Note: the PDK is modified. The flow below ran on IHP SG13G2 with a modified .lib file, in which the cells' delays, pin capacitances and power were randomly rescaled. The results are therefore not those of the original IHP SG13G2. The other PDK files (.lef, .gds, wire RC) are unchanged.

`config.mk`:
```
export PLATFORM = ihp-sg13g2
export DESIGN_NAME = fetch_unit_flat
export DESIGN_NICKNAME = d
export VERILOG_FILES = /design/src/rtl/fetch_unit_if.sv /design/src/rtl/fetch_unit.sv /design/src/flat_wrapper.sv
export SDC_FILE = /design/constraint.sdc
export NUM_CORES = 1
export LEC_CHECK = 0
export BUFFER_PORTS_ARGS = -buffer_cell sg13g2_buf_4
export CAP_MARGIN = 10
export CORE_UTILIZATION = 60
export CTS_CLUSTER_DIAMETER = 100
export DETAILED_ROUTE_END_ITERATION = 12
export GPL_TIMING_DRIVEN = 0
export LIB_FILES = /design/modified/sg13g2_stdcell_typ_1p20V_25C.lib
export PLACE_DENSITY = 0.91
export SYNTH_ARGS = -nofsm -noshare
export SYNTH_HDL_FRONTEND = slang
export SYNTH_SLANG_ARGS = --single-unit
```
`constraint.sdc`:
```
create_clock -name clk_i -period 3.32 [get_ports clk_i]
set_clock_uncertainty 0.2 [all_clocks]
set_input_delay 0.498 -clock clk_i [delete_from_list [all_inputs] [get_ports clk_i]]
set_output_delay 0.498 -clock clk_i [all_outputs]
set_load 0.05 [all_outputs]
```
`src/rtl/fetch_unit_if.sv`:
```
// Fetch unit boundary: imem request/response bus, IF/ID handshake, redirect and perf taps.
// master = fetch unit side, slave = environment (memory, IF/ID, branch unit).
interface fetch_unit_if #(
  parameter int ADDR_W  = 32,
  parameter int INSTR_W = 32
);
  logic               start_i;
  logic               imem_req_o;
  logic [ADDR_W-1:0]  imem_addr_o;
  logic               imem_gnt_i;
  logic               imem_rvalid_i;
  logic [INSTR_W-1:0] imem_rdata_i;
  logic               redirect_i;
  logic [ADDR_W-1:0]  redirect_pc_i;
  logic               valid_o;
  logic               ready_i;
  logic [INSTR_W-1:0] instr_o;
  logic [ADDR_W-1:0]  pc_o;
  logic [31:0]        perf_fetch_o;
  logic [31:0]        perf_stall_o;

  modport master (
    input  start_i, imem_gnt_i, imem_rvalid_i, imem_rdata_i,
           redirect_i, redirect_pc_i, ready_i,
    output imem_req_o, imem_addr_o, valid_o, instr_o, pc_o,
           perf_fetch_o, perf_stall_o
  );

  modport slave (
    output start_i, imem_gnt_i, imem_rvalid_i, imem_rdata_i,
           redirect_i, redirect_pc_i, ready_i,
    input  imem_req_o, imem_addr_o, valid_o, instr_o, pc_o,
           perf_fetch_o, perf_stall_o
  );
endinterface

```
`src/rtl/fetch_unit.sv`:
```
// Instruction fetch: PC owner, in-order imem requester, instruction FIFO toward IF/ID.
// Optional perf counters built only when FETCH_PERF_CNT_EN is defined.
module fetch_unit #(
  parameter int                ADDR_W    = 32,
  parameter logic [ADDR_W-1:0] RESET_PC  = '0,
  parameter int                INSTR_W   = 32,
  parameter int                MAX_OUTST = 2
) (
  input  logic          clk_i,
  input  logic          rst_i,
  fetch_unit_if.master  bus
);
  localparam int PW = (MAX_OUTST > 1) ? $clog2(MAX_OUTST) : 1;
  localparam int CW = $clog2(MAX_OUTST + 1);

  typedef enum logic {IDLE, RUN} state_t;

  typedef struct packed {
    logic [ADDR_W-1:0]  addr;
    logic [INSTR_W-1:0] instr;
  } fetch_ent_t;

  state_t                            state;
  logic [ADDR_W-1:0]                 pc;
  logic [CW-1:0]                     outst, drop, fcnt;
  logic [PW-1:0]                     wptr, rptr, aq_wptr, aq_rptr;
  fetch_ent_t [MAX_OUTST-1:0]        fifo;
  logic [MAX_OUTST-1:0][ADDR_W-1:0]  aq;

  logic [CW:0] slots_used;
  logic        req, grant, rsp, keep, valid, pop;

  function automatic logic [PW-1:0] ptr_inc(input logic [PW-1:0] p);
    return (p == PW'(MAX_OUTST - 1)) ? '0 : p + PW'(1);
  endfunction

  // In-flight plus buffered never exceeds the FIFO depth, so a response always has a slot.
  assign slots_used = {1'b0, outst} + {1'b0, fcnt};
  assign req   = (state == RUN) & ~bus.redirect_i & (slots_used < (CW+1)'(MAX_OUTST));
  assign grant = req & bus.imem_gnt_i;
  assign rsp   = bus.imem_rvalid_i & (outst != '0);
  assign keep  = rsp & (drop == '0);
  assign valid = (fcnt != '0);
  assign pop   = valid & bus.ready_i;

  assign bus.imem_req_o  = req;
  assign bus.imem_addr_o = pc;
  assign bus.valid_o     = valid;
  assign bus.instr_o     = fifo[rptr].instr;
  assign bus.pc_o        = fifo[rptr].addr;

  always_ff @(posedge clk_i or negedge rst_i) begin
    if (!rst_i) begin
      state <= IDLE;
    end else begin
      case (state)
        IDLE:    if (bus.start_i)  state <= RUN;
        RUN:     if (!bus.start_i) state <= IDLE;
        default: state <= IDLE;
      endcase
    end
  end

  always_ff @(posedge clk_i or negedge rst_i) begin
    if (!rst_i) begin
      pc      <= RESET_PC;
      outst   <= '0;
      drop    <= '0;
      fcnt    <= '0;
      wptr    <= '0;
      rptr    <= '0;
      aq_wptr <= '0;
      aq_rptr <= '0;
      fifo    <= '0;
      aq      <= '0;
    end else begin
      outst <= outst + CW'(grant) - CW'(rsp);
      if (bus.redirect_i) begin
        // Everything still in flight belongs to the squashed path.
        pc      <= bus.redirect_pc_i;
        drop    <= outst - CW'(rsp);
        fcnt    <= '0;
        wptr    <= '0;
        rptr    <= '0;
        aq_wptr <= '0;
        aq_rptr <= '0;
      end else begin
        if (grant) begin
          pc          <= pc + ADDR_W'(4);
          aq[aq_wptr] <= pc;
          aq_wptr     <= ptr_inc(aq_wptr);
        end
        if (rsp && drop != '0) drop <= drop - CW'(1);
        if (keep) begin
          fifo[wptr] <= {aq[aq_rptr], bus.imem_rdata_i};
          wptr       <= ptr_inc(wptr);
          aq_rptr    <= ptr_inc(aq_rptr);
        end
        if (pop) rptr <= ptr_inc(rptr);
        fcnt <= fcnt + CW'(keep) - CW'(pop);
      end
    end
  end

`ifdef FETCH_PERF_CNT_EN
  logic [31:0] perf_fetch, perf_stall;

  always_ff @(posedge clk_i or negedge rst_i) begin
    if (!rst_i) begin
      perf_fetch <= '0;
      perf_stall <= '0;
    end else begin
      if (pop && perf_fetch != '1)                      perf_fetch <= perf_fetch + 32'd1;
      if (valid && !bus.ready_i && perf_stall != '1)    perf_stall <= perf_stall + 32'd1;
    end
  end

  assign bus.perf_fetch_o = perf_fetch;
  assign bus.perf_stall_o = perf_stall;
`else
  assign bus.perf_fetch_o = '0;
  assign bus.perf_stall_o = '0;
`endif
endmodule

```
`src/flat_wrapper.sv`:
```
// flat-port wrapper written by rule: the top's interface ports become plain ports
module fetch_unit_flat 
#(
  parameter int                ADDR_W    = 32,
  parameter logic [ADDR_W-1:0] RESET_PC  = '0,
  parameter int                INSTR_W   = 32,
  parameter int                MAX_OUTST = 2
)
  (clk_i, rst_i, bus_start_i, bus_imem_gnt_i, bus_imem_rvalid_i, bus_imem_rdata_i, bus_redirect_i, bus_redirect_pc_i, bus_ready_i, bus_imem_req_o, bus_imem_addr_o, bus_valid_o, bus_instr_o, bus_pc_o, bus_perf_fetch_o, bus_perf_stall_o);
  fetch_unit_if #(.ADDR_W(ADDR_W), .INSTR_W(INSTR_W)) bus_i ();
  input  logic clk_i;
  input  logic rst_i;
  input wire logic [$bits(bus_i.start_i)-1:0] bus_start_i;
  input wire logic [$bits(bus_i.imem_gnt_i)-1:0] bus_imem_gnt_i;
  input wire logic [$bits(bus_i.imem_rvalid_i)-1:0] bus_imem_rvalid_i;
  input wire logic [$bits(bus_i.imem_rdata_i)-1:0] bus_imem_rdata_i;
  input wire logic [$bits(bus_i.redirect_i)-1:0] bus_redirect_i;
  input wire logic [$bits(bus_i.redirect_pc_i)-1:0] bus_redirect_pc_i;
  input wire logic [$bits(bus_i.ready_i)-1:0] bus_ready_i;
  output wire logic [$bits(bus_i.imem_req_o)-1:0] bus_imem_req_o;
  output wire logic [$bits(bus_i.imem_addr_o)-1:0] bus_imem_addr_o;
  output wire logic [$bits(bus_i.valid_o)-1:0] bus_valid_o;
  output wire logic [$bits(bus_i.instr_o)-1:0] bus_instr_o;
  output wire logic [$bits(bus_i.pc_o)-1:0] bus_pc_o;
  output wire logic [$bits(bus_i.perf_fetch_o)-1:0] bus_perf_fetch_o;
  output wire logic [$bits(bus_i.perf_stall_o)-1:0] bus_perf_stall_o;
  assign bus_i.start_i = bus_start_i;
  assign bus_i.imem_gnt_i = bus_imem_gnt_i;
  assign bus_i.imem_rvalid_i = bus_imem_rvalid_i;
  assign bus_i.imem_rdata_i = bus_imem_rdata_i;
  assign bus_i.redirect_i = bus_redirect_i;
  assign bus_i.redirect_pc_i = bus_redirect_pc_i;
  assign bus_i.ready_i = bus_ready_i;
  assign bus_imem_req_o = bus_i.imem_req_o;
  assign bus_imem_addr_o = bus_i.imem_addr_o;
  assign bus_valid_o = bus_i.valid_o;
  assign bus_instr_o = bus_i.instr_o;
  assign bus_pc_o = bus_i.pc_o;
  assign bus_perf_fetch_o = bus_i.perf_fetch_o;
  assign bus_perf_stall_o = bus_i.perf_stall_o;
  fetch_unit #(.ADDR_W(ADDR_W), .RESET_PC(RESET_PC), .INSTR_W(INSTR_W), .MAX_OUTST(MAX_OUTST)) u_core (.clk_i(clk_i), .rst_i(rst_i), .bus(bus_i));
endmodule
```
`ihp-sg13g2_excerpts/config.mk`:
```
# From ihp-sg13g2/config.mk (excerpt)
# A value set with ?= is a default, which the design's own settings replace.
export DONT_USE_CELLS += \
sg13g2_lgcp_1 \
sg13g2_sighold \
sg13g2_slgcp_1 \
sg13g2_dfrbp_2
export IO_PLACER_V ?= Metal2
export IO_PLACER_H ?= Metal3
export CORE_MARGIN ?= 17.5
export PLACE_DENSITY ?= 0.65
export MIN_ROUTING_LAYER    ?= Metal2
export MAX_ROUTING_LAYER    ?= Metal5
```
`ihp-sg13g2_excerpts/tech.lef`:
```
# From ihp-sg13g2/lef/sg13g2_tech.lef (excerpt)
LAYER Metal2
  TYPE ROUTING ;
  DIRECTION VERTICAL ;
  PITCH 0.48 ;
  WIDTH 0.20 ;
END Metal2
LAYER Metal3
  TYPE ROUTING ;
  DIRECTION HORIZONTAL ;
  PITCH 0.42 ;
  WIDTH 0.20 ;
END Metal3
LAYER Metal4
  TYPE ROUTING ;
  DIRECTION VERTICAL ;
  PITCH 0.48 ;
  WIDTH 0.20 ;
END Metal4
LAYER Metal5
  TYPE ROUTING ;
  DIRECTION HORIZONTAL ;
  PITCH 0.42 ;
  WIDTH 0.20 ;
END Metal5
# From ihp-sg13g2/lef/sg13g2_stdcell.lef (excerpt)
SITE CoreSite
  CLASS CORE ;
  SIZE 0.48 BY 3.78 ;
END CoreSite
```
`ihp-sg13g2_excerpts/setRC.tcl`:
```
# From ihp-sg13g2/setRC.tcl (excerpt)
# Resistance in kohm and capacitance in pF, per um of wire. Final timing uses extracted values instead.
set_layer_rc -layer Metal2 -resistance 2.53519E-03 -capacitance 1.69121E-04
set_layer_rc -layer Metal3 -resistance 1.54329E-03 -capacitance 1.82832E-04
set_layer_rc -layer Metal4 -resistance 6.31424E-04 -capacitance 1.66454E-04
set_layer_rc -layer Metal5 -resistance 6.84051E-04 -capacitance 8.57431E-05
set_wire_rc -signal -resistance 2.07259E-03 -capacitance 1.73072E-04
set_wire_rc -clock -resistance 2.48603E-03 -capacitance 1.44812E-04
```
`ihp-sg13g2_excerpts/modified/cells.lib`:
```
/* modified .lib (not the original values) */
/* An excerpt, not the whole library; the values are the modified ones that the flow read. Cells:
   for some kinds of gate, the type with the most total area after synthesis of run 1. Some cells of
   the worst setup path after synthesis of run 1 are included. Some of that path's arcs have their
   delay table, with only the index points near the path's slews and loads. Where several tables fit
   an arc's edges, the slowest sets its delay; tables that set no delay on this path are left out.
   The other tables are samples, cut to their first index points. Other cells, attributes and tables
   are omitted. */
/* /design/modified/sg13g2_stdcell_typ_1p20V_25C.lib (modified) */
library (sg13g2_stdcell_typ_1p20V_25C) {
  delay_model : table_lookup;
  capacitive_load_unit (1,pf);
  leakage_power_unit : "1pW";
  time_unit : "1ns";
  voltage_unit : "1V";
  nom_voltage : 1.2;
  power_lut_template (POWER_7x7ds1) {
    variable_1 : input_transition_time;
    variable_2 : total_output_net_capacitance;
  }
  lu_table_template (TIMING_DELAY_7x7ds1) {
    variable_1 : input_net_transition;
    variable_2 : total_output_net_capacitance;
  }
  power_lut_template (passive_POWER_7x1ds1) {
    variable_1 : input_transition_time;
  }
  cell (sg13g2_a21oi_1) {
    area : 9.072;
    cell_leakage_power : 77.8444;
    pin (Y) {
      direction : "output";
      function : "!((A1*A2)+B1)";
      timing () {
        related_pin : "A1";
        timing_sense : negative_unate;
        timing_type : combinational;
        cell_rise (TIMING_DELAY_7x7ds1) {
          index_1 ("0.0186, 0.0966");
          index_2 ("0.001, 0.0234");
          values ( \
            "0.0295534, 0.112583", \
            "0.0457681, 0.133032" \
          );
        }
      }
    }
    pin (A1) {
      direction : "input";
      capacitance : 0.00268239;
    }
    pin (A2) {
      direction : "input";
      capacitance : 0.00271405;
    }
    pin (B1) {
      direction : "input";
      capacitance : 0.00256168;
    }
  }
  cell (sg13g2_and4_1) {
    area : 14.5152;
    cell_leakage_power : 72.9163;
    pin (X) {
      direction : "output";
      function : "(A*B*C*D)";
      timing () {
        related_pin : "A";
        timing_sense : positive_unate;
        timing_type : combinational;
        cell_rise (TIMING_DELAY_7x7ds1) {
          index_1 ("0.0186, 0.0966");
          index_2 ("0.001, 0.0234");
          values ( \
            "0.0739589, 0.127823", \
            "0.093509, 0.147818" \
          );
        }
      }
    }
    pin (A) {
      direction : "input";
      capacitance : 0.00282003;
    }
    pin (B) {
      direction : "input";
      capacitance : 0.00296999;
    }
    pin (C) {
      direction : "input";
      capacitance : 0.00296452;
    }
    pin (D) {
      direction : "input";
      capacitance : 0.00297399;
    }
  }
  cell (sg13g2_buf_1) {
    area : 7.2576;
    cell_leakage_power : 94.8726;
    pin (X) {
      direction : "output";
      function : "A";
      internal_power () {
        related_pin : "A";
        rise_power (POWER_7x7ds1) {
          index_1 ("0.0186, 0.0966");
          index_2 ("0.001, 0.0234");
          values ( \
            "0.00394295, 0.00422585", \
            "0.0037557, 0.00398759" \
          );
        }
      }
    }
    pin (A) {
      direction : "input";
      capacitance : 0.00258026;
    }
  }
  cell (sg13g2_buf_2) {
    area : 9.072;
    pin (X) {
      direction : "output";
      function : "A";
      timing () {
        related_pin : "A";
        timing_sense : positive_unate;
        timing_type : combinational;
        cell_fall (TIMING_DELAY_7x7ds1) {
          index_1 ("0.0186, 0.0966");
          index_2 ("0.001, 0.0468");
          values ( \
            "0.0433439, 0.0870233", \
            "0.0691034, 0.113706" \
          );
        }
      }
    }
    pin (A) {
      direction : "input";
      capacitance : 0.00298596;
    }
  }
  cell (sg13g2_buf_4) {
    area : 14.5152;
    pin (X) {
      direction : "output";
      function : "A";
      timing () {
        related_pin : "A";
        timing_sense : positive_unate;
        timing_type : combinational;
        cell_rise (TIMING_DELAY_7x7ds1) {
          index_1 ("0.0186, 0.0966, 0.174");
          index_2 ("0.001, 0.0936, 0.156");
          values ( \
            "0.0503125, 0.103995, 0.135251", \
            "0.079919, 0.134441, 0.165534", \
            "0.100869, 0.157147, 0.18812" \
          );
        }
      }
    }
    pin (A) {
      direction : "input";
      capacitance : 0.00422045;
    }
  }
  cell (sg13g2_dfrbpq_1) {
    area : 48.9888;
    cell_leakage_power : 311.415;
    pin (Q) {
      direction : "output";
      function : "IQ";
      timing () {
        related_pin : "CLK";
        timing_sense : non_unate;
        timing_type : rising_edge;
        cell_rise (TIMING_DELAY_7x7ds1) {
          index_1 ("0.0186, 0.0966");
          index_2 ("0.001, 0.0234, 0.039");
          values ( \
            "0.129739, 0.183891, 0.219844", \
            "0.160923, 0.215553, 0.251601" \
          );
        }
      }
    }
    pin (CLK) {
      direction : "input";
      capacitance : 0.00224344;
      internal_power () {
        rise_power (passive_POWER_7x1ds1) {
          index_1 ("0.0186, 0.0966");
          values ( \
            "0.00718042, 0.00692933" \
          );
        }
      }
    }
    pin (D) {
      direction : "input";
      capacitance : 0.00114989;
    }
    pin (RESET_B) {
      direction : "input";
      capacitance : 0.00412019;
    }
    ff (IQ,IQN) {
      clear : "RESET_B'";
      clocked_on : "CLK";
      next_state : "D";
    }
  }
  cell (sg13g2_inv_1) {
    area : 5.4432;
    cell_leakage_power : 31.5016;
    pin (Y) {
      direction : "output";
      function : "!(A)";
      timing () {
        related_pin : "A";
        timing_sense : negative_unate;
        timing_type : combinational;
        cell_rise (TIMING_DELAY_7x7ds1) {
          index_1 ("0.0186, 0.0966, 0.174");
          index_2 ("0.001, 0.0234");
          values ( \
            "0.0143953, 0.0594278", \
            "0.0278834, 0.0891653", \
            "0.0346215, 0.112721" \
          );
        }
      }
    }
    pin (A) {
      direction : "input";
      capacitance : 0.00249468;
    }
  }
  cell (sg13g2_mux2_1) {
    area : 18.144;
    cell_leakage_power : 118.243;
    pin (X) {
      direction : "output";
      function : "(!S*A0)+(S*A1)";
      timing () {
        related_pin : "S";
        timing_sense : negative_unate;
        timing_type : combinational;
        when : "(A0 * !A1)";
        cell_fall (TIMING_DELAY_7x7ds1) {
          index_1 ("0.0186, 0.0966");
          index_2 ("0.001, 0.0234");
          values ( \
            "0.153854, 0.227199", \
            "0.190911, 0.264177" \
          );
        }
      }
      internal_power () {
        related_pin : "S";
        rise_power (POWER_7x7ds1) {
          index_1 ("0.0186, 0.0966, 0.174");
          index_2 ("0.001, 0.0234");
          values ( \
            "0.00989368, 0.0103085", \
            "0.00979412, 0.0101879", \
            "0.00976011, 0.0100768" \
          );
        }
      }
    }
    pin (A0) {
      direction : "input";
      capacitance : 0.00258591;
    }
    pin (A1) {
      direction : "input";
      capacitance : 0.00268269;
    }
    pin (S) {
      direction : "input";
      capacitance : 0.00469679;
    }
  }
  cell (sg13g2_nand2_1) {
    area : 7.2576;
    cell_leakage_power : 55.247;
    pin (Y) {
      direction : "output";
      function : "!(A*B)";
      timing () {
        related_pin : "A";
        timing_sense : negative_unate;
        timing_type : combinational;
        cell_rise (TIMING_DELAY_7x7ds1) {
          index_1 ("0.0186, 0.0966, 0.174");
          index_2 ("0.001, 0.0234, 0.039");
          values ( \
            "0.0149939, 0.0573278, 0.0858634", \
            "0.0288457, 0.0854786, 0.115032", \
            "0.0357583, 0.107783, 0.140866" \
          );
        }
      }
    }
    pin (A) {
      direction : "input";
      capacitance : 0.00265506;
    }
    pin (B) {
      direction : "input";
      capacitance : 0.00273987;
    }
  }
  cell (sg13g2_nor2_1) {
    area : 7.2576;
    cell_leakage_power : 39.8033;
    pin (Y) {
      direction : "output";
      function : "!(A+B)";
    }
    pin (A) {
      direction : "input";
      capacitance : 0.00334475;
    }
    pin (B) {
      direction : "input";
      capacitance : 0.00321097;
    }
  }
  cell (sg13g2_nor4_1) {
    area : 10.8864;
    pin (Y) {
      direction : "output";
      function : "!(A+B+C+D)";
      timing () {
        related_pin : "A";
        timing_sense : negative_unate;
        timing_type : combinational;
        cell_rise (TIMING_DELAY_7x7ds1) {
          index_1 ("0.0186, 0.0966");
          index_2 ("0.001, 0.0234, 0.039");
          values ( \
            "0.104283, 0.344342, 0.509373", \
            "0.127045, 0.367806, 0.533254" \
          );
        }
      }
    }
    pin (A) {
      direction : "input";
      capacitance : 0.00328543;
    }
    pin (B) {
      direction : "input";
      capacitance : 0.0033033;
    }
    pin (C) {
      direction : "input";
      capacitance : 0.00326956;
    }
    pin (D) {
      direction : "input";
      capacitance : 0.00311585;
    }
  }
  cell (sg13g2_o21ai_1) {
    area : 9.072;
    cell_leakage_power : 54.4552;
    pin (Y) {
      direction : "output";
      function : "!((A1+A2)*B1)";
      timing () {
        related_pin : "A1";
        timing_sense : negative_unate;
        timing_type : combinational;
        cell_rise (TIMING_DELAY_7x7ds1) {
          index_1 ("0.0186, 0.0966, 0.174");
          index_2 ("0.001, 0.0234, 0.039");
          values ( \
            "0.0655047, 0.219154, 0.324364", \
            "0.0934413, 0.250911, 0.356399", \
            "0.111606, 0.27809, 0.383963" \
          );
        }
      }
    }
    pin (A1) {
      direction : "input";
      capacitance : 0.00323669;
    }
    pin (A2) {
      direction : "input";
      capacitance : 0.00320698;
    }
    pin (B1) {
      direction : "input";
      capacitance : 0.00308124;
    }
  }
  cell (sg13g2_or4_1) {
    area : 14.5152;
    cell_leakage_power : 49.6436;
    pin (X) {
      direction : "output";
      function : "(A+B+C+D)";
      timing () {
        related_pin : "A";
        timing_sense : positive_unate;
        timing_type : combinational;
        cell_rise (TIMING_DELAY_7x7ds1) {
          index_1 ("0.0186, 0.0966");
          index_2 ("0.001, 0.0234, 0.039");
          values ( \
            "0.0412055, 0.0836865, 0.110639", \
            "0.0674843, 0.109872, 0.136834" \
          );
        }
      }
    }
    pin (A) {
      direction : "input";
      capacitance : 0.002769;
    }
    pin (B) {
      direction : "input";
      capacitance : 0.00267195;
    }
    pin (C) {
      direction : "input";
      capacitance : 0.0026369;
    }
    pin (D) {
      direction : "input";
      capacitance : 0.00254905;
    }
  }
  cell (sg13g2_tielo) {
    area : 7.2576;
    cell_leakage_power : 23.7177;
    pin (L_LO) {
      direction : "output";
      function : "0";
    }
  }
  cell (sg13g2_xnor2_1) {
    area : 14.5152;
    cell_leakage_power : 167.5;
    pin (Y) {
      direction : "output";
      function : "!(A^B)";
      timing () {
        related_pin : "A";
        timing_sense : non_unate;
        timing_type : combinational;
        cell_rise (TIMING_DELAY_7x7ds1) {
          index_1 ("0.0186, 0.0966, 0.174");
          index_2 ("0.001, 0.0234, 0.039");
          values ( \
            "0.0478686, 0.164045, 0.243185", \
            "0.0721053, 0.192353, 0.271814", \
            "0.0871615, 0.216803, 0.29695" \
          );
        }
      }
    }
    pin (A) {
      direction : "input";
      capacitance : 0.00500339;
    }
    pin (B) {
      direction : "input";
      capacitance : 0.0045286;
    }
  }
}
```
# results with the modified .lib
* The excerpt's cells in the synthesized netlist of run 1
Cells by type:
- dfrbpq_1 | count 235, area of all instances 11512.4 sq um
- mux2_1 | count 242, area of all instances 4390.8 sq um
- buf_1 | count 97, area of all instances 704.0 sq um
- o21ai_1 | count 50, area of all instances 453.6 sq um
- nand2_1 | count 55, area of all instances 399.2 sq um
- a21oi_1 | count 37, area of all instances 335.7 sq um
- nor2_1 | count 35, area of all instances 254.0 sq um
- buf_2 | count 15, area of all instances 136.1 sq um
- buf_4 | count 9, area of all instances 130.6 sq um
- xnor2_1 | count 8, area of all instances 116.1 sq um
- and4_1 | count 6, area of all instances 87.1 sq um
- inv_1 | count 16, area of all instances 87.1 sq um
- nor4_1 | count 7, area of all instances 76.2 sq um
- or4_1 | count 2, area of all instances 29.0 sq um
- tielo | count 1, area of all instances 7.3 sq um
- types not in the excerpt (20) | count 123, area of all instances 1409.0 sq um
- total | count 938, area of all instances 20128.2 sq um

* Cell delays on the worst setup path before layout of run 1
OpenSTA, ideal clock, no wires.
Launch: kind input to register, arrival at the input port 0.4980 ns
Arcs:
- buf_2 | arc A -> X, edge in and out fall -> fall, input transition 0.0000 ns, fanout 5, load 0.0214 pF, cell delay 0.0565 ns, output arrival 0.5545 ns
- nor4_1 | arc A -> Y, edge in and out fall -> rise, input transition 0.0318 ns, fanout 2, load 0.0054 pF, cell delay 0.1550 ns, output arrival 0.7095 ns
- nor2b_1 | arc B_N -> Y, edge in and out rise -> rise, input transition 0.1375 ns, fanout 1, load 0.0044 pF, cell delay 0.1231 ns, output arrival 0.8327 ns
- buf_4 | arc A -> X, edge in and out rise -> rise, input transition 0.0522 ns, fanout 5, load 0.0496 pF, cell delay 0.0915 ns, output arrival 0.9241 ns
- buf_8 | arc A -> X, edge in and out rise -> rise, input transition 0.0469 ns, fanout 10, load 0.0522 pF, cell delay 0.0637 ns, output arrival 0.9879 ns
- buf_8 | arc A -> X, edge in and out rise -> rise, input transition 0.0286 ns, fanout 10, load 0.0384 pF, cell delay 0.0535 ns, output arrival 1.0414 ns
- mux2_1 | arc S -> X, edge in and out rise -> fall, input transition 0.0233 ns, fanout 1, load 0.0012 pF, cell delay 0.1566 ns, output arrival 1.1980 ns
End of the path: arrival 1.1980 ns, data required time 3.0183 ns, path slack 1.8204 ns

# results with the modified .lib
==> results.json, run 1 <==
{
  "drt_iter0_drc": 413,
  "dieArea_um2": 47590,
  "synth_top_cells_by_area": "dfrbpq_1, mux2_1, buf_1",
  "yosysTopAreaCellShare_pct": 57.20,
  "first_pass_iters": 5,
  "cts_setup_buffers": 0,
  "ctsHtreeMaxLevel": 3,
  "cts_num_sinks": 235,
  "synth_top_area_cell": "dfrbpq_1",
  "cts_resized": 0,
  "status": "finished clean",
  "synth_area_per_cell_um2": 21.46,
  "drv_slew": 0,
  "grt_pass1_wl_um": 66100,
  "max-vdd-ir-drop_mv": 4.144,
  "synthToLayoutAreaGrowth_pct": 26.06,
  "fp.dieW_um": 218.2,
  "rsz0062_at_grt": "no",
  "wl_metal2_um": 22690,
  "setup_violations": 0,
  "hold_path_class": "reg -> reg",
  "drc": 0,
  "wl_metal3_um": 19100,
  "fin_crit_sh_pct": 60.20,
  "vias": 8321,
  "core_um2": 33180,
  "worst-setup-path-type": "in -> reg",
  "wl_per_cell_um": 33.69,
  "fanout_violations": 0,
  "clock_path_buffers": 3,
  "antenna_found_initial": 0,
  "dr_wl_metal4_um": 2175,
  "endpoint_kind": "register",
  "hold_viol": 0,
  "relSlewSlack_pct": 83.22,
  "syn-cell-area_um2": 20130,
  "cap_viol_max_count": 0,
  "antenna_cells": 0,
  "drive_gt1_share_pct": 19.16,
  "clk_latency_ns": 0.20,
  "fmax_mhz": 500.3,
  "dp_hpwl_um": 33910,
  "ys_seq_area_share_pct": 57.20,
  "syn_inst": 938,
  "hold_buffers": 0,
  "critPathArrivalTime_ns": 1.90,
  "pwr_density_cell_nw_per_um2": 325.7,
  "ant_nets": 0,
  "pre_cts_ws_ns": 1.137,
  "place_congestion": 0.5785,
  "ys_seq_elements": 235,
  "yosys_warnings": 1,
  "portBuffers": 167,
  "worstMarginPinSlew_ns": 0.4208,
  "ios": 233,
  "num_rows": 48,
  "nNetsFinal": 1375,
  "synth_ff_type": "dfrbpq_1",
  "yosysUniqueCellTypes": 35,
  "die_height_um": 218.2,
  "cts_buffers": 39,
  "fin_tns_setup_ns": 0,
  "cts-root-buf": "buf_8",
  "grt_max_degree": 9,
  "cp-start-kind": "primary input",
  "tap_cells": 0,
  "timing.hold.ws_ns": 0.02477,
  "clk_pin_slew_ns": 0.02,
  "power_leakage_nw": 394.7,
  "critical_path_required_ns": 3.22,
  "gr-total-overflow": 0,
  "period_needed_ns": 1.999,
  "critPathMaxFanout": 8,
  "start_util_pct": 60.66,
  "vias_per_cell": 6.376,
  "fin_ws_ns": 1.321,
  "drt-total-wl_um": 43960,
  "cts_tree": "done",
  "power.total_mw": 8.264,
  "grt_pass1_vias": 8654,
  "grt.total_usage_pct": 12.07
}
-- layer usage --
layer	global-route usage (%)	vias to the layer above	share of wire, %
Metal1	-	4075	-
Metal4	0.5913	0	4.9
Metal5	0	-	0
Metal3	18.10	307	43
Metal2	31.04	3939	52
-- placed cells by master, fill, tap and decap left out, types with 3 or more instances in the layout --
master / instances
buf_16: 32
nand2b_1: 8
dfrbpq_1: 235
or2_1: 3
nor2_2: 3
xnor2_1: 8
nand4_1: 6
nor3_1: 3
buf_2: 15
buf_4: 176
a21o_1: 3
and2_1: 6
and3_1: 4
a21oi_1: 37
nand2_1: 55
nand3_1: 18
buf_8: 17
nor2b_1: 26
buf_1: 192
nor4_1: 7
a221oi_1: 5
tielo: 64
o21ai_1: 50
nor2_1: 35
and4_1: 6
mux2_1: 242
a22oi_1: 20
inv_1: 16
-- critical path: stages --
cell and delay (ns):
buf_4 0.06, o21ai_1 0.05, buf_4 0.07, nor4_1 0.22, nor2b_1 0.16, buf_4 0.11, buf_8 0.06, buf_1 0.16
buf_8 0.09, buf_1 0.14, buf_4 0.10, buf_1 0.12, a21oi_1 0.06
-- layout make-up --
type	instances	area (µm²)
Clock inverter	1	10.89
Inverter	16	87.09
Buffer	129	1159
Timing Repair Buffer	262	3114
Sequential cell	235	11510
Fill cell	1179	7807
Multi-Input combinational cell	557	7363
Clock buffer	41	1664
Tie cell	64	464.5
-- metrics by stage --
| stage | std cells | cell area, µm² | utilization (%) |
|---|---|---|---|
| floorplan | 1001 | 20590 | - |
| global placement | 1168 | 23010 | 69.35 |
| detailed placement | 1263 | 23700 | 71.42 |
| CTS | 1305 | 25370 | 76.47 |
| global route | 1305 | 25370 | 76.47 |
| finish | 1305 | 25370 | 76.47 |
-- cell usage after synthesis, types with 8 or more instances --
cell type  number
xnor2_1         8
buf_4           9
buf_8           8
nand3_1        18
buf_1          97
mux2_1        242
inv_1          16
a22oi_1        20
a21oi_1        37
dfrbpq_1      235
nor2b_1        26
nand2_1        55
nor2_1         35
o21ai_1        50
nand2b_1        8
buf_2          15
-- where the power goes --
part           internal [mW]  switching (mW)  total (mW)
Sequential              3.35           0.355        3.71
Clock                   1.11           0.806        1.91
Combinational           1.13            1.51        2.64
Total                   5.59            2.67        8.26
-- flip-flops by register name, summed over array words and instances, names as in the netlist --
signal,cells
u_core.fifo,128
u_core.aq,64
u_core.bus.imem_addr_o,32
u_core.drop,2
u_core.fcnt,2
u_core.outst,2
u_core.aq_rptr,1
u_core.aq_wptr,1
u_core.rptr,1
u_core.state,1
u_core.wptr,1
-- kinds of logic after synthesis --
logic type	synth area share, %
AND/OR/NAND/NOR	8.365
buffers and inverters	6.193
other	0.03606
flip-flops	57.20
XOR/XNOR	0.6490
AO/OA/AOI/OAI	5.549
multiplexers	22.01
-- path summary, 6_finish.rpt --
check | from | to | slack, ns | depth (start not counted)
min reg2reg | u_core.fifo[100]$_DFFE_PN0P_ | u_core.fifo[100]$_DFFE_PN0P_ | 0.02 | 2
max reg2reg | u_core.outst[0]$_DFF_PN0_ | u_core.fifo[40]$_DFFE_PN0P_ | 1.46 | 12
max in group asynchronous | rst_i | u_core.aq_wptr$_DFFE_PN0P_ | 1.95 | 6
max | bus_imem_rvalid_i | u_core.fifo[40]$_DFFE_PN0P_ | 1.32 | 13
min in group asynchronous | rst_i | u_core.fifo[78]$_DFFE_PN0P_ | 0.53 | 3
min | u_core.fifo[100]$_DFFE_PN0P_ | u_core.fifo[100]$_DFFE_PN0P_ | 0.02 | 2
Note: power is estimated with default switching activity, not from simulation.
==> inputs of run 2 (changes only) <==
--- a/config.mk
+++ b/config.mk
@@ -7,12 +7,12 @@
 export LEC_CHECK = 0
 export BUFFER_PORTS_ARGS = -buffer_cell sg13g2_buf_4
 export CAP_MARGIN = 10
-export CORE_UTILIZATION = 60
+export CORE_UTILIZATION = 56
 export CTS_CLUSTER_DIAMETER = 100
 export DETAILED_ROUTE_END_ITERATION = 12
 export GPL_TIMING_DRIVEN = 0
 export LIB_FILES = /design/modified/sg13g2_stdcell_typ_1p20V_25C.lib
-export PLACE_DENSITY = 0.91
+export PLACE_DENSITY = 0.86
 export SYNTH_ARGS = -nofsm -noshare
 export SYNTH_HDL_FRONTEND = slang
 export SYNTH_SLANG_ARGS = --single-unit
==> constraint.sdc (replaced) <==
create_clock -name clk_i -period 2 [get_ports clk_i]
set_clock_uncertainty 0.2 [all_clocks]
set_input_delay 0.3 -clock clk_i [delete_from_list [all_inputs] [get_ports clk_i]]
set_output_delay 0.3 -clock clk_i [all_outputs]
set_load 0.05 [all_outputs]
# results with the modified .lib
==> run 2 against run 1 <==
  * Sequential cell count is the same
  * Worst hold slack got worse by 0.0068 ns
  * First-iteration DRC count grew 6.3%
  * Cell area up 0.11%
  * Critical path depth decreased by 1
  * Critical endpoint is now u_core.fifo[63]$_DFFE_PN0P_
==> results.json, run 2 (synthesis results as in run 1) <==
{
  "status": "finished clean",
  "endpoint_kind": "register",
  "antenna_found_initial": 0,
  "fin_util_pct": 72.52,
  "hp-start": "bus_redirect_pc_i[19]",
  "clk_pin_slew_ns": 0.02,
  "cap_viol_max_count": 0,
  "worstMarginPinSlew_ns": 0.4460,
  "clock_path_buffers": 3,
  "ios": 233,
  "critPathMaxFanout": 8,
  "critPathArrivalTime_ns": 1.67,
  "synthToLayoutAreaGrowth_pct": 26.19,
  "drv_slew": 0,
  "slowest_delay_ns": 0.18,
  "hold_path_class": "in -> reg",
  "antenna_cells": 0,
  "portBuffers": 167,
  "startpoint": "u_core.outst[0]$_DFF_PN0_",
  "critical_path_required_ns": 1.90,
  "grt.total_usage_pct": 11.13,
  "largest_register_ffs": 128,
  "cts_buffers": 39,
  "ant_nets": 0,
  "critPathSlowestCell": "dfrbpq_1",
  "clk_latency_ns": 0.20,
  "final_common_cell": "mux2_1",
  "rr_startpoint": "u_core.outst[0]$_DFF_PN0_",
  "grt_pass1_wl_um": 64920,
  "rsz0062_at_grt": "no",
  "regMostFlops": "u_core.fifo",
  "tap_cells": 0,
  "max-vdd-ir-drop_mv": 7.756,
  "cts_tree": "done",
  "crit_chain": "o21ai_1 > buf_4 > nor4_2 > nor2b_1 > buf_4 > buf_8 > buf_1 > buf_8 > buf_1 > buf_4 > buf_1 > a21oi_1",
  "core_um2": 35030,
  "drt_iter0_drc": 439,
  "grt_pass1_vias": 8544,
  "power_leakage_nw": 434.2,
  "cp-start-kind": "register",
  "pwr_density_cell_nw_per_um2": 537.7,
  "cts_num_sinks": 235,
  "n_fill_cell": 1409,
  "wl_per_cell_um": 32.87,
  "cts-root-buf": "buf_8",
  "worst-setup-path-type": "reg -> reg",
  "fp.dieW_um": 224.6,
  "drc": 0,
  "gr-total-overflow": 0,
  "dp_hpwl_um": 34110,
  "crit_family": "buffers and inverters",
  "vias_per_cell": 6.170,
  "fmax_mhz": 563.8,
  "drive_gt1_share_pct": 19.22,
  "fanout_violations": 0,
  "period_needed_ns": 1.774,
  "start_util_pct": 57.46,
  "relSlewSlack_pct": 82.21,
  "hold_viol": 0,
  "cts_setup_buffers": 0,
  "setup_violations": 0,
  "place_congestion": 0.5875,
  "ctsHtreeMaxLevel": 3,
  "dieArea_um2": 50440,
  "nNetsFinal": 1376,
  "first_pass_iters": 4,
  "fin_crit_sh_pct": 88.69,
  "critical_path_buf_inv_count": 8,
  "mostFrequentLayoutCells": "mux2_1, dfrbpq_1, buf_1",
  "vias": 8058,
  "power.total_mw": 13.66,
  "die_height_um": 224.6,
  "num_rows": 49,
  "grt_max_degree": 9,
  "drt-total-wl_um": 42920
}
## run 2: area by class of cell
class                   count  area [µm²]  share of cell area [%]
repair buffers            263        3130                   12.32
clock buffers              41        1664                   6.550
flip-flops and latches    235       11510                   45.32
clock inverters             1       10.89                 0.04286
inverters                  16       87.09                  0.3429
multi-input cells         557        7374                   29.03
plain buffers             129        1159                   4.564
tie cells                  64       464.5                   1.829
## run 2: worst paths after layout
kind / slack (ns) / cells past startpoint / end
max: 0.23 / 12 / u_core.fifo[63]$_DFFE_PN0P_
min: 0.02 / 3 / u_core.bus.imem_addr_o[19]$_DFFE_PN0P_
max reg2reg: 0.23 / 12 / u_core.fifo[63]$_DFFE_PN0P_
min reg2reg: 0.02 / 2 / u_core.fifo[106]$_DFFE_PN0P_
max in group asynchronous: 0.82 / 6 / u_core.bus.imem_addr_o[13]$_DFFE_PN0P_
min in group asynchronous: 0.36 / 4 / u_core.fifo[82]$_DFFE_PN0P_
## run 2: power breakdown
group          switching, mW  total (mW)  internal (mW)
clock                   1.32        3.15           1.84
sequential             0.569        6.14           5.57
combinational           2.49        4.37           1.88
## run 2: worst reg2reg max path, stage by stage (launching register included)
cell	delay, ns
dfrbpq_1	0.18
o21ai_1	0.09
buf_4	0.07
nor4_2	0.16
nor2b_1	0.14
buf_4	0.11
buf_8	0.06
buf_1	0.18
buf_8	0.10
buf_1	0.12
buf_4	0.10
buf_1	0.12
a21oi_1	0.06
## run 2: repair_timing
item / CTS / global route
gates resized for setup: 0 / 1
hold endpoints to repair: 1 / 0
endpoints found under the setup margin: 0 / 2
hold buffers: 1 / 0
## run 2: per-stage QoR
step / TNS, ns / hold WS, ns / instance area, µm² / worst slack, ns / instances
after global placement: 0 / 0.01715 / 23010 / 0.4139 / 1168
final: 0 / 0.01793 / 25400 / 0.2262 / 1306
after global routing: 0 / 0.01215 / 25400 / 0.1100 / 1306
after CTS: 0 / 0.006162 / 25390 / 0.09546 / 1306
after detailed placement: -0.002565 / 0.02179 / 23700 / -0.002565 / 1263
after floorplan: 0 / 0.01070 / 20590 / 0.6821 / 1001
## run 2: routing by layer
metal   track usage (%)  routed length, µm
Metal4           0.7546               1535
Metal5                0                 12
Metal3            16.94              18620
Metal2            28.15              22750
==> inputs of run 3 (changes only) <==
==> constraint.sdc (replaced) <==
create_clock -name clk_i -period 1.75 [get_ports clk_i]
set_clock_uncertainty 0.2 [all_clocks]
set_input_delay 0.2625 -clock clk_i [delete_from_list [all_inputs] [get_ports clk_i]]
set_output_delay 0.2625 -clock clk_i [all_outputs]
set_load 0.05 [all_outputs]
# results with the modified .lib
==> run 3 against run 2 <==
  * Critical path depth rose by 1
  * Combinational power rose by 15%
  * First-iteration DRC count increased by 2.7%
  * Register-to-register slack got worse by 0.12 ns
  * Global-route usage grew 0.11 points
  * Worst hold slack better by 0.0021 ns
  * Core utilization grew 0.48 points
  * Maximum frequency grew 7.7%
  * Clock power grew 14%
  * Via count is 1.6% higher
==> results.json, run 3 (synthesis results as in run 1) <==
{
  "setup_violations": 0,
  "crit_family": "buffers and inverters",
  "final_common_cell": "mux2_1",
  "pwr_density_cell_nw_per_um2": 610.9,
  "synthToLayoutAreaGrowth_pct": 27.03,
  "drc": 0,
  "startpoint": "u_core.outst[0]$_DFF_PN0_",
  "critical_path_required_ns": 1.65,
  "die_height_um": 224.6,
  "ctsHtreeMaxLevel": 3,
  "setup.worst_path.end": "u_core.fifo[63]$_DFFE_PN0P_",
  "status": "finished clean",
  "grt_pass1_vias": 8597,
  "clk_pin_slew_ns": 0.02,
  "portBuffers": 167,
  "gr-total-overflow": 0,
  "cts_buffers": 39,
  "reg2reg_depth": 13,
  "vias": 8186,
  "power.total_mw": 15.62,
  "fmax_mhz": 607.4,
  "period_needed_ns": 1.646,
  "mostFrequentLayoutCells": "mux2_1, dfrbpq_1, buf_1",
  "core_um2": 35030,
  "max-vdd-ir-drop_mv": 8.850,
  "clk_latency_ns": 0.20,
  "rr_startpoint": "u_core.outst[0]$_DFF_PN0_",
  "slowest_delay_ns": 0.18,
  "fin_tns_setup_ns": 0,
  "cts-root-buf": "buf_8",
  "wl_metal2_um": 22740,
  "ff2ff_setup_slack_ns": 0.10,
  "ios": 233,
  "cts_tree": "done",
  "fanout_violations": 0,
  "worst-setup-path-type": "reg -> reg",
  "relSlewSlack_pct": 82.99,
  "tap_cells": 0,
  "grt_pass1_wl_um": 65610,
  "endpoint_kind": "register",
  "drv_slew": 0,
  "dieArea_um2": 50440,
  "drive_gt1_share_pct": 19.68,
  "cap_viol_max_count": 0,
  "hold_viol": 0,
  "critPathSlowestCell": "dfrbpq_1",
  "first_pass_iters": 4,
  "critical_path_buf_inv_count": 9,
  "cp-start-kind": "register",
  "start_util_pct": 57.46,
  "largest_register_ffs": 128,
  "grt.total_usage_pct": 11.25,
  "num_rows": 49,
  "drt_iter0_drc": 451,
  "rsz0062_at_grt": "no",
  "regMostFlops": "u_core.fifo",
  "ant_nets": 0,
  "place_congestion": 0.5875,
  "grt_max_degree": 9,
  "hold_path_class": "in -> reg",
  "antenna_found_initial": 0,
  "critPathMaxFanout": 8,
  "fin_util_pct": 73.00,
  "fin_crit_sh_pct": 94.08,
  "crit_chain": "o21ai_1 > buf_4 > nor4_2 > buf_2 > nor2b_1 > buf_4 > buf_8 > buf_2 > buf_8 > buf_2 > buf_4 > buf_1 > a21oi_1",
  "power_leakage_nw": 434.2,
  "clock_path_buffers": 3,
  "worstMarginPinSlew_ns": 0.4264,
  "cp.depth": 13,
  "wl_metal3_um": 18730,
  "dr_wl_metal4_um": 1940,
  "drt-total-wl_um": 43410,
  "antenna_cells": 0,
  "dp_hpwl_um": 34110,
  "cts_num_sinks": 235,
  "critPathArrivalTime_ns": 1.54,
  "vias_per_cell": 6.220,
  "nNetsFinal": 1386,
  "fp.dieW_um": 224.6,
  "r2r-end": "u_core.fifo[63]$_DFFE_PN0P_",
  "wl_per_cell_um": 32.98
}
-- run 3: worst min-delay path by stage --
| stage | startpoint | to | slack [ns] | cells past startpoint |
|---|---|---|---|---|
| after CTS | bus_redirect_pc_i[26] | u_core.bus.imem_addr_o[26]$_DFFE_PN0P_ | 0.003 | 3 |
| after floorplan | u_core.aq[46]$_DFFE_PN0P_ | u_core.aq[46]$_DFFE_PN0P_ | 0.01 | 2 |
| after global routing | bus_redirect_pc_i[12] | u_core.bus.imem_addr_o[12]$_DFFE_PN0P_ | 0.002 | 3 |
| after global placement | u_core.aq[52]$_DFFE_PN0P_ | u_core.aq[52]$_DFFE_PN0P_ | 0.02 | 2 |
| after detailed placement | u_core.fifo[106]$_DFFE_PN0P_ | u_core.fifo[106]$_DFFE_PN0P_ | 0.02 | 2 |
| final | bus_redirect_pc_i[20] | u_core.bus.imem_addr_o[20]$_DFFE_PN0P_ | 0.02 | 3 |
-- run 3: stage by stage --
step           cell area (µm²)  cells  hold WS, ns  setup WS, ns
3_5_place_dp             23700   1263      0.02179       -0.2151
3_3_place_gp             23010   1168      0.01715        0.2014
4_1_cts                  25550   1315     0.003186       0.04339
6_report                 25570   1316      0.02008        0.1036
5_1_grt                  25570   1316     0.001834       0.03422
2_1_floorplan            20590   1001      0.01070        0.4321
-- run 3: where the power goes --
group	switching [mW]	internal [mW]
clock	1.50	2.10
sequential	0.652	6.36
combinational	2.84	2.16
total	5.00	10.6
-- run 3: area by class of cell --
type | count | area, µm²
buffer | 129 | 1159
clock buffer | 41 | 1664
clock inverter | 1 | 10.89
fill | 1392 | 9458
inverter | 16 | 87.09
multi-input combinational | 557 | 7374
sequential | 235 | 11510
tie | 64 | 464.5
timing repair buffer | 273 | 3299
-- run 3: worst register-to-register path, stage by stage, from the launching register on --
cell and delay [ns]:
dfrbpq_1 0.18, o21ai_1 0.09, buf_4 0.07, nor4_2 0.12, buf_2 0.09, nor2b_1 0.10, buf_4 0.11, buf_8 0.06
buf_2 0.11, buf_8 0.08, buf_2 0.08, buf_4 0.08, buf_1 0.11, a21oi_1 0.06
-- run 3: metal layers --
layer | track usage [%] | up-vias | part of all wire [%]
Metal2 | 28.61 | 3806 | 52
Metal1 | - | 4119 | -
Metal4 | 0.7459 | 0 | 4.5
Metal5 | 0 | - | 0
Metal3 | 16.99 | 261 | 43
-- run 3: what timing repair did --
| item | 4_1_cts | 5_1_grt |
|---|---|---|
| setup endpoints to repair | 33 | 19 |
| endpoints found under the hold margin | 10 | 0 |
| pin swaps | 0 | 1 |
| resized for setup | 3 | 5 |
| hold buffers | 10 | 0 |
| gates cloned | 0 | 0 |
| setup buffers | 0 | 1 |
